**src/rtl/fd_pkg.sv**
```systemverilog
// Shared types and constants for the fetch/decode buffer.
// Default widths, NOP encoding, FIFO state enum and entry layout.
package fd_pkg;

  localparam int FD_IWIDTH = 24;
  localparam int FD_PWIDTH = 16;
  localparam int FD_CNT_W  = 16;

  localparam logic [FD_IWIDTH-1:0] NOP_INSTR = '0;

  typedef enum logic [1:0] {
    EMPTY = 2'd0,
    ONE   = 2'd1,
    FULL  = 2'd2
  } fd_state_t;

  typedef struct packed {
    logic [FD_IWIDTH-1:0] instr;
    logic [FD_PWIDTH-1:0] pc;
    logic [FD_PWIDTH-1:0] next_pc;
  } fd_entry_t;

endpackage

```
**src/rtl/fd_sat_counter.sv**
```systemverilog
// Saturating up-counter with synchronous clear.
// Ports: clk_i, clr_i (sync clear), en_i (count), cnt_o (value).
module fd_sat_counter #(
  parameter int W = 16
) (
  input  logic         clk_i,
  input  logic         clr_i,
  input  logic         en_i,
  output logic [W-1:0] cnt_o
);

  logic [W-1:0] cnt_d;
  logic [W-1:0] cnt_q;

  always_comb begin
    cnt_d = cnt_q;
    if (en_i && (cnt_q != '1)) begin
      cnt_d = cnt_q + W'(1);
    end
  end

  always_ff @(posedge clk_i) begin
    if (clr_i) begin
      cnt_q <= '0;
    end else begin
      cnt_q <= cnt_d;
    end
  end

  assign cnt_o = cnt_q;

endmodule

```
**src/rtl/fetch_decode_buf.sv**
```systemverilog
// 2-entry fetch->decode skid FIFO with flush and optional stats.
// Ports: clk_i, rst_i (sync, active-high), f_* (fetch side),
// d_* (decode side), flush_i, stall_cnt_o/flush_cnt_o.
// Define FD_BUF_STATS_EN to build the saturating stat counters.
module fetch_decode_buf
  import fd_pkg::*;
#(
  parameter int IWIDTH = FD_IWIDTH,
  parameter int PWIDTH = FD_PWIDTH
) (
  input  logic              clk_i,
  input  logic              rst_i,
  input  logic              f_valid_i,
  output logic              f_ready_o,
  input  logic [IWIDTH-1:0] f_instr_i,
  input  logic [PWIDTH-1:0] f_pc_i,
  input  logic [PWIDTH-1:0] f_next_pc_i,
  output logic              d_valid_o,
  input  logic              d_ready_i,
  output logic [IWIDTH-1:0] d_instr_o,
  output logic [PWIDTH-1:0] d_pc_o,
  output logic [PWIDTH-1:0] d_next_pc_o,
  input  logic              flush_i,
  output logic [15:0]       stall_cnt_o,
  output logic [15:0]       flush_cnt_o
);

  // Entry layout at the instance widths.
  typedef struct packed {
    logic [IWIDTH-1:0] instr;
    logic [PWIDTH-1:0] pc;
    logic [PWIDTH-1:0] next_pc;
  } entry_t;

  fd_state_t state_d;
  fd_state_t state_q;
  entry_t    head_d;
  entry_t    head_q;
  entry_t    tail_d;
  entry_t    tail_q;
  entry_t    in_e;
  logic      push;
  logic      pop;

  assign f_ready_o = (state_q != FULL);
  assign d_valid_o = (state_q != EMPTY);

  assign push = f_valid_i & f_ready_o;
  assign pop  = d_valid_o & d_ready_i;

  assign in_e.instr   = f_instr_i;
  assign in_e.pc      = f_pc_i;
  assign in_e.next_pc = f_next_pc_i;

  // head_q is always the oldest entry; tail_q only matters in FULL.
  always_comb begin
    state_d = state_q;
    head_d  = head_q;
    tail_d  = tail_q;
    if (flush_i) begin
      state_d = EMPTY;
    end else begin
      case (state_q)
        EMPTY: begin
          if (push) begin
            head_d  = in_e;
            state_d = ONE;
          end
        end
        ONE: begin
          if (push && pop) begin
            head_d = in_e;
          end else if (push) begin
            tail_d  = in_e;
            state_d = FULL;
          end else if (pop) begin
            state_d = EMPTY;
          end
        end
        FULL: begin
          if (pop) begin
            head_d  = tail_q;
            state_d = ONE;
          end
        end
        default: begin
          state_d = EMPTY;
        end
      endcase
    end
  end

  always_ff @(posedge clk_i) begin
    if (rst_i) begin
      state_q <= EMPTY;
      head_q  <= '0;
      tail_q  <= '0;
    end else begin
      state_q <= state_d;
      head_q  <= head_d;
      tail_q  <= tail_d;
    end
  end

  // Stale head data is masked so an empty buffer presents a NOP.
  assign d_instr_o   = d_valid_o ? head_q.instr : IWIDTH'(NOP_INSTR);
  assign d_pc_o      = d_valid_o ? head_q.pc : '0;
  assign d_next_pc_o = d_valid_o ? head_q.next_pc : '0;

`ifdef FD_BUF_STATS_EN
  logic stall_en;
  assign stall_en = d_valid_o & ~d_ready_i;

  fd_sat_counter #(
    .W(FD_CNT_W)
  ) u_stall_cnt (
    .clk_i (clk_i),
    .clr_i (rst_i),
    .en_i  (stall_en),
    .cnt_o (stall_cnt_o)
  );

  fd_sat_counter #(
    .W(FD_CNT_W)
  ) u_flush_cnt (
    .clk_i (clk_i),
    .clr_i (rst_i),
    .en_i  (flush_i),
    .cnt_o (flush_cnt_o)
  );
`else
  assign stall_cnt_o = '0;
  assign flush_cnt_o = '0;
`endif

endmodule

```
**config.mk**
```make
export PLATFORM = ihp-sg13g2
export DESIGN_NAME = fetch_decode_buf
export DESIGN_NICKNAME = d
export VERILOG_FILES = /design/src/rtl/fd_pkg.sv /design/src/rtl/fd_sat_counter.sv /design/src/rtl/fetch_decode_buf.sv
export SDC_FILE = /design/constraint.sdc
export NUM_CORES = 1
export LEC_CHECK = 0
export BUFFER_PORTS_ARGS = -buffer_cell sg13g2_buf_2
export CORE_MARGIN = 25
export CORE_UTILIZATION = 30
export DETAILED_ROUTE_END_ITERATION = 7
export PLACE_DENSITY_LB_ADDON = 0.12
export SYNTH_ARGS = -nofsm -noshare
export SYNTH_HDL_FRONTEND = slang
export SYNTH_SLANG_ARGS = --single-unit
```
**constraint.sdc**
```tcl
create_clock -name clk_i -period 1.4 [get_ports clk_i]
set_input_delay 0.07 -clock clk_i [delete_from_list [all_inputs] [get_ports clk_i]]
set_output_delay 0.07 -clock clk_i [all_outputs]
set_load 0.02 [all_outputs]
```
==> flow_summary.toml, run 1 <==
[finish]
diodes = 0
area_growth_pct = 37.3
layout-drive-gt1-share_pct = 26.2
nFillCells = 2371
regArea_um2 = 5580
multiInputGateArea_um2 = 4930
stdcell_area_um2 = 16000
fin_nets = 1101

[worst_setup_path]
required_ps = 1640
crit_path_end_kind = "flop"
path_delay_family = "buffers and inverters"
arrival_ps = 1510
worst-path-buf-inv = 3
crit_fanout = 8
start_kind = "flop"
crit_slowest_cell = "dfrbpq_1"
worstSetupPathType = "reg -> reg"
path_cells = "mux2_1, a22oi_1, buf_8, buf_2, buf_1, nor2b_2, nor3_2"
slowest_delay_ps = 240

[floorplanning]
ios = 151
die_w_um = 247
start_util_pct = 30.7
fp.dieH_um = 247
die_area_um2 = 60900
n_tap_cell = 0
rows = 51
core_area_um2 = 37800

[logic_synthesis]
avgSynthCellArea_um2 = 17.4
synth-seq-cells = 114
yosysSeqAreaShare_pct = 48.1
synth_comb_area_leader = "simple AND/OR/NAND/NOR gates"
muxShareOfSynthArea_pct = 8.90
synth-main-ff-cell = "dfrbpq_1"
synth_common_cells = "dfrbpq_1 (114), nand2_1 (113), nor2b_1 (84)"
synthTopCellsByArea = "dfrbpq_1 (48%), mux2_1 (8.9%), nor3_2 (7.2%), nand2_1 (7.1%), nor2b_1 (6.6%)"
yosys.area.top_type_share_pct = 48.1
yosys_warnings = 1
synthDistinctLibCells = 22
netlist_instances = 669
synth_top_area_cell = "dfrbpq_1"
synth_simple_gate_area_share_pct = 28.7
syn-cell-area_um2 = 11600
synth_compound_area_share_pct = 4.71
yosysMostFrequentCell = "dfrbpq_1"
synth_xor_xnor_area_share_pct = 0

[drt]
num_vias = 5038
drtIter0Drc = 172
drt_first_pass_iters = 4
post_drt_wl_per_cell_um = 23.5
postRouteAntennaNets = 0
drt-total-wl_mm = 24.8
vias_per_cell = 4.79
drc = 0

[worst_hold_path]
hold_class = "in -> reg"

[timing]
fin_crit_sh_pct = 90.5
worst_clock_skew_ps = 3.15
setup_violations = 0
tightest_slew_ps = 240
fmax_mhz = 790
tns_ps = 0
fin_crit_ps = 1270
drv_fanout = 1
final_hold_viol_count = 0
slew_headroom_pct = 90.4
rsz0062_at_grt = "false"
fin_hold_ws_ps = 33.4
slew_violations = 0

[grt]
grt_max_degree = 17
grt_use_total_pct = 5.45
antenna_found_initial = 0
globalRoutemetal3Util_pct = 8.89
busiest_layer = "Metal2"
metal2_usage_pct = 13.3
grt_pass1_vias = 5567
grt-ovfl-total = 0
grt_pass1_wl_mm = 38.0
use_metal4_pct = 0

[run_status]
violations = "max-fanout violations"
status = "finished with violations"

[clocking]
post-cts-setup-buffers = 0
clk_pin_slew_ps = 20
cts_tree = "done"
cts_root_buf = "buf_8"
cts_buffer_depth = 3
numCtsBuffers = 49
clock_sinks = 114
clk_latency_ps = 370
htreeDepth = 5

[power]
seqPwrFrac_pct = 45.5
powerDensity_nw_per_um2 = 641
p_int_uw = 8450
switchingPower_uw = 1780
p_total_uw = 10200
p_leak_uw = 1.47
ir_drop_mv = 8.98
combinationalPowerShare_pct = 8.1
p_clk_share_pct = 46.4
swShare_pct = 17.4

[placement]
gp_congestion = 0.527
post_dp_cell_area_um2 = 13400
dp_hpwl_mm = 19.1
portBuffers = 118

[flow_run]
max_cap_violations = 0
## power groups by stage
stage	sequential, uW	clock (uW)	combinational [uW]
after global placement	4690	0	723
after global routing	4660	5020	913
after floorplan	4670	0	601
after detailed placement	4690	0	723
after CTS	4650	4830	827
final	4650	4750	830
## layout make-up
cell class / count / area share [%]
Tie cell: 146 / 6.64
Sequential cell: 114 / 35.0
Timing Repair Buffer: 260 / 17.5
Clock inverter: 14 / 0.477
Clock buffer: 49 / 9.42
Inverter: 3 / 0.102
Multi-Input combinational cell: 466 / 30.9
## worst reg2reg max path, stage by stage (launching register included)
cell      delay (ps)
dfrbpq_1         240
mux2_1           200
a22oi_1          110
buf_8            120
buf_2            120
buf_1            170
nor2b_2          150
nor3_2            40
## cells by family (layout without fill, tap and decap cells)
| family | after synthesis | in the layout |
|---|---|---|
| DFF | 114 | 114 |
| buffers and inverters | 87 | 326 |
| other | 2 | 146 |
| AOI/OAI and AO/OA | 60 | 60 |
| muxes | 57 | 57 |
| and+or+nand+nor | 349 | 349 |
## metrics by stage
stage / cells / utilization (%) / setup WS [ps]
final: 1052 / 42.2 / 134
after global routing: 1052 / 42.2 / 15.7
after CTS: 1052 / 42.1 / -2.57
after detailed placement: 930 / 35.4 / 150
after global placement: 930 / 35.4 / 157
after floorplan: 813 / - / 356
## registers in the layout (all words and copies together), names as in the netlist
name / cells
state_q: 2
tail_q: 56
head_q: 56
## final timing paths
kind | to | slack [ps] | startpoint | depth (start not counted)
setup / recovery | head_q[3] | 130 | state_q[1] | 7
hold / removal | state_q[1] | 30 | f_valid_i | 4
setup reg to reg | head_q[3] | 130 | state_q[1] | 7
hold reg to reg | tail_q[38] | 290 | tail_q[38] | 2
## per-layer routing
metal / routed length (um) / vias up
Metal5: 0 / -
Metal4: 40 / 0
Metal3: 11000 / 10
Metal2: 13700 / 2177
Metal1: - / 2851
## repair_timing
action / CTS / global route
gates resized for setup: 0 / 7
endpoints found under the setup margin: 8 / 31
endpoints found under the hold margin: 91 / 0
hold buffers: 59 / 0
## layout by cell type, fill, tap and decap left out, types with 8 or more instances in the layout
master           n
mux2_1          57
dfrbpq_1       114
nor3_1           8
a21oi_1         56
nor2b_1         84
buf_16          16
nor2b_2         30
nand2_1        113
inv_1           17
buf_8           40
nor2_1          57
dlygate4sd3_1   59
tiehi          114
buf_2          136
tielo           32
buf_1           57
nor3_2          51
No activity file was read; power rests on OpenSTA's default activity.
==> run 2: changes to the inputs <==
CORE_ASPECT_RATIO = 0.75   (was unset)
PLACE_DENSITY = 0.46   (was unset)
PLACE_DENSITY_LB_ADDON = unset   (was 0.12)
==> run 2 against run 1 <==
  * Worst setup slack worse by 1.6 ps
  * Fmax down 0.13%
  * The flow still finishes with violations (max-fanout violations)
  * Register-to-register slack better by 30 ps
  * Clock skew up 1.1 ps
  * Core utilization up 0.32 points
  * Final area up 0.33%
  * Final cell count up 0.57%
  * Non-clock buffer count up 6
  * Critical path depth down 1
  * Sequential share of layout area down 0.11 points
==> flow_summary.toml, run 2 (synthesis gave the netlist of run 1 again) <==
[run_status]
status = "finished with violations"
violations = "max-fanout violations"

[grt]
grt_use_total_pct = 5.41
grt_pass1_vias = 5673
grt_pass1_wl_mm = 38.0
antenna_found_initial = 0
grt_max_degree = 17
grt-ovfl-total = 0

[worst_hold_path]
hp-start = "f_valid_i"
hold_class = "in -> reg"

[drt]
drt-total-wl_mm = 25.0
drc = 0
drtIter0Drc = 147
vias_per_cell = 4.81
num_vias = 5085
drt_first_pass_iters = 4
postRouteAntennaNets = 0
post_drt_wl_per_cell_um = 23.6

[floorplanning]
ios = 151
start_util_pct = 30.8
n_tap_cell = 0
fp.dieH_um = 220
core_area_um2 = 37700
rows = 44
die_area_um2 = 61100
die_w_um = 277

[power]
powerDensity_nw_per_um2 = 640
seqPwrFrac_pct = 45.4
combinationalPowerShare_pct = 8.2
p_clk_share_pct = 46.4
swShare_pct = 17.4
ir_drop_mv = 16.2
p_int_uw = 8460
switchingPower_uw = 1790
p_leak_uw = 1.45

[timing]
rsz0062_at_grt = "false"
slew_headroom_pct = 90.1
tightest_slew_ps = 248
drv_fanout = 1
worst_clock_skew_ps = 4.24
fin_crit_sh_pct = 90.6
setup_violations = 0
fmax_mhz = 789
slew_violations = 0
fin_crit_ps = 1270
final_hold_viol_count = 0

[finish]
layout_commonest_cell = "buf_2"
area_growth_pct = 37.8
layout-drive-gt1-share_pct = 26.7
final_cell_mix = "buf_2 (141), dfrbpq_1 (114), tiehi (114), nand2_1 (113), nor2b_1 (84)"
stdcell_area_um2 = 16000
diodes = 0
fin_nets = 1107
reg_top3 = "head_q (56), tail_q (56), state_q (2)"
postLayoutCoreUtil_pct = 42.5
final_cells = 1058

[clocking]
htreeDepth = 5
cts_root_buf = "buf_8"
clk_pin_slew_ps = 20
cts_buffer_depth = 3
post-cts-setup-buffers = 0
cts_tree = "done"
numCtsBuffers = 49
clk_latency_ps = 370
clock_sinks = 114

[worst_setup_path]
crit_fanout = 8
arrival_ps = 1200
worstSetupPathType = "reg -> out"
worstReg2RegStart = "state_q[1]"
required_ps = 1330
crit_start = "state_q[1]"
crit_path_end_kind = "primary output"
start_kind = "flop"

[placement]
placed_cells = 936
portBuffers = 118
dp_hpwl_mm = 19.2
post_dp_cell_area_um2 = 13400
gp_congestion = 0.522

[flow_run]
max_cap_violations = 0
[run 2: cell count changes in the layout (fill, tap and decap cells not counted), sizes merged]
cell | before | now
buf | 250 | 256
[run 2: final cells by class]
cell class,count,area (um2)
fill,2350,21700
sequential,114,5580
multi-input combinational,466,4920
timing repair buffer,266,2850
clock buffer,49,1500
tie,146,1060
clock inverter,14,76.2
inverter,3,16.3
[run 2: worst max-delay path: stages, from the launching register on]
cell and delay (ps):
dfrbpq_1 220, nor2_2 100, buf_8 120, buf_2 100, buf_1 140, nor2b_1 60
buf_2 110
[run 2: metal layers]
metal	vias to the layer above	wire length, um	track usage (%)	share of wire [%]
Metal1	2860	-	-	-
Metal2	2213	13600	12.9	54
Metal3	12	11300	9.13	45
Metal4	0	67	0	0.27
Metal5	-	0	0	0
[run 2: what timing repair did]
| action | CTS | global route |
|---|---|---|
| gates cloned | 0 | 0 |
| hold buffers | 59 | 0 |
| hold endpoints to repair | 89 | 0 |
| endpoints found under the setup margin | 8 | 20 |
| resized for setup | 3 | 6 |
[run 2: power by group through the flow]
stage	clock (uW)	sequential, uW	combinational [uW]
finish	4750	4650	836
global route	5020	4670	919
CTS	4840	4660	837
detailed placement	0	4690	729
global placement	0	4690	731
floorplan	0	4670	601
[run 2: final timing paths]
path	to	slack, ps	depth (start not counted)
min reg2reg	tail_q[39]	290	2
min	state_q[1]	40	4
max reg2reg	head_q[45]	160	7
max	d_instr_o[6]	130	6
[run 2: through the flow]
stage	total power [uW]	setup slack (ps)	hold WS (ps)	setup TNS, ps
floorplan	5270	356	129	0
global placement	5420	142	252	0
detailed placement	5420	122	252	0
CTS	10300	-4.09	12.2	-12.8
global route	10600	2.75	28.6	0
finish	10200	132	39.7	0
==> run 3: changes to the inputs <==
PLACE_DENSITY = unset   (was 0.46)
==> run 3 against run 2 <==
  * The flow still finishes with violations (max-fanout violations)
  * Die area unchanged
  * Global-route usage about the same
  * Count of clock-buffer cells in the layout is the same
  * Via count increased by 1.9%
  * Sequential share of layout area fell by 0.13 points
  * Critical path type is now reg -> reg
  * Critical endpoint is now head_q[14]
  * Highest routed layer unchanged
==> flow_summary.toml, run 3 (synthesis gave the netlist of run 1 again) <==
[timing]
fin_crit_sh_pct = 93.4
tns_ps = 0
tightest_slew_ps = 235
worst_clock_skew_ps = 3.33
rsz0062_at_grt = "true"
final_hold_viol_count = 0
drv_fanout = 1
fin_ws_ps = 92.9
setup_violations = 0
fmax_mhz = 765
fin_crit_ps = 1310
slew_headroom_pct = 90.6
slew_violations = 0

[floorplanning]
n_tap_cell = 0
die_w_um = 277
core_area_um2 = 37700
ios = 151
die_area_um2 = 61100
start_util_pct = 30.8
fp.dieH_um = 220
rows = 44

[drt]
num_vias = 5184
vias_per_cell = 4.85
route.metal3.wl_mm = 11.0
postRouteAntennaNets = 0
drtIter0Drc = 183
wl_metal4_um = 224
drt-total-wl_mm = 25.3
drt_first_pass_iters = 4
drc = 0
post_drt_wl_per_cell_um = 23.7
metal2_length_mm = 14.1

[clocking]
clk_latency_ps = 360
cts_buffer_depth = 3
htreeDepth = 5
clk_pin_slew_ps = 20
clock_sinks = 114
cts_tree = "done"
numCtsBuffers = 49
cts_root_buf = "buf_8"

[grt]
grt_max_degree = 17
grt_pass1_vias = 5600
use_metal4_pct = 0
busiest_layer = "Metal2"
metal2_usage_pct = 13.4
grt_pass1_wl_mm = 38.2
grt-ovfl-total = 0
antenna_found_initial = 0
grt_use_total_pct = 5.44
globalRoutemetal3Util_pct = 8.86

[power]
p_leak_uw = 1.46
switchingPower_uw = 1810
ir_drop_mv = 7.24
p_total_uw = 10300
swShare_pct = 17.6
seqPwrFrac_pct = 45.4
p_clk_share_pct = 46.4
combinationalPowerShare_pct = 8.2
p_int_uw = 8460
powerDensity_nw_per_um2 = 639

[finish]
fin_nets = 1118
final_cells = 1069
layout_commonest_cell = "buf_2"
layout-drive-gt1-share_pct = 26.0
area_growth_pct = 38.3
final_cell_mix = "buf_2 (137), dfrbpq_1 (114), tiehi (114), nand2_1 (113), nor2b_1 (84)"
diodes = 0
reg_top3 = "head_q (56), tail_q (56), state_q (2)"

[worst_setup_path]
required_ps = 1640
arrival_ps = 1550
worstSetupPathType = "reg -> reg"
crit_fanout = 8
start_kind = "flop"
crit_path_end_kind = "flop"

[run_status]
violations = "max-fanout violations"
status = "finished with violations"

[placement]
portBuffers = 118
placed_cells = 944
gp_congestion = 0.530
post-place-ws_ps = 46.4
dp_hpwl_mm = 19.5

[flow_run]
max_cap_violations = 0

[worst_hold_path]
hold_class = "in -> reg"
-- run 3: changes by cell type in the layout (fill, tap and decap cells not counted), sizes merged --
cell  before  now
buf      256  267
-- run 3: power by group through the flow --
stage | Sequential, uW | Combinational (uW) | Clock [uW]
floorplan | 4670 | 601 | 0
global placement | 4690 | 720 | 0
detailed placement | 4690 | 727 | 0
CTS | 4660 | 835 | 4820
global route | 4670 | 921 | 5010
finish | 4660 | 844 | 4760
-- run 3: worst paths after layout --
path	endpoint	slack, ps	start	cells after the start
worst min register to register	tail_q[43]	290	tail_q[43]	2
worst max-delay path	head_q[14]	90	state_q[1]	7
worst max register to register	head_q[14]	90	state_q[1]	7
worst min-delay path	state_q[1]	70	f_valid_i	4
-- run 3: layout make-up --
class                   instances  area [um2]
flip-flops and latches        114        5580
clock inverters                14        76.2
multi-input cells             466        4920
inverters                       3        16.3
tie cells                     146        1060
repair buffers                277        2910
clock buffers                  49        1500
fillers                      2285       21600
-- run 3: timing repair --
item                                   4_1_cts  5_1_grt
pin swaps                                    0        2
gates cloned                                 0        0
setup endpoints to repair                   16       35
endpoints found under the hold margin       92        0
hold buffers                                59        0
gates resized for setup                      1        7
setup buffers                                0        3
-- run 3: layer usage --
metal	vias to the layer above	share of wire, %
Metal4	0	0.88
Metal5	-	0
Metal3	35	43
Metal1	2883	-
Metal2	2266	56
-- run 3: critical path, cell delays in order (launching register included) --
cell and delay (ps):
dfrbpq_1 230, mux2_1 200, a22oi_1 180, buf_8 140, buf_1 100, buf_1 150
nor2b_2 140, nor3_2 40
-- run 3: stage by stage --
step	instance area [um2]	util (%)	hold slack, ps
floorplan	12700	-	129
global placement	13500	35.7	250
detailed placement	13500	35.8	252
CTS	16000	42.5	40.8
global route	16100	42.7	78.8
finish	16100	42.7	74.0
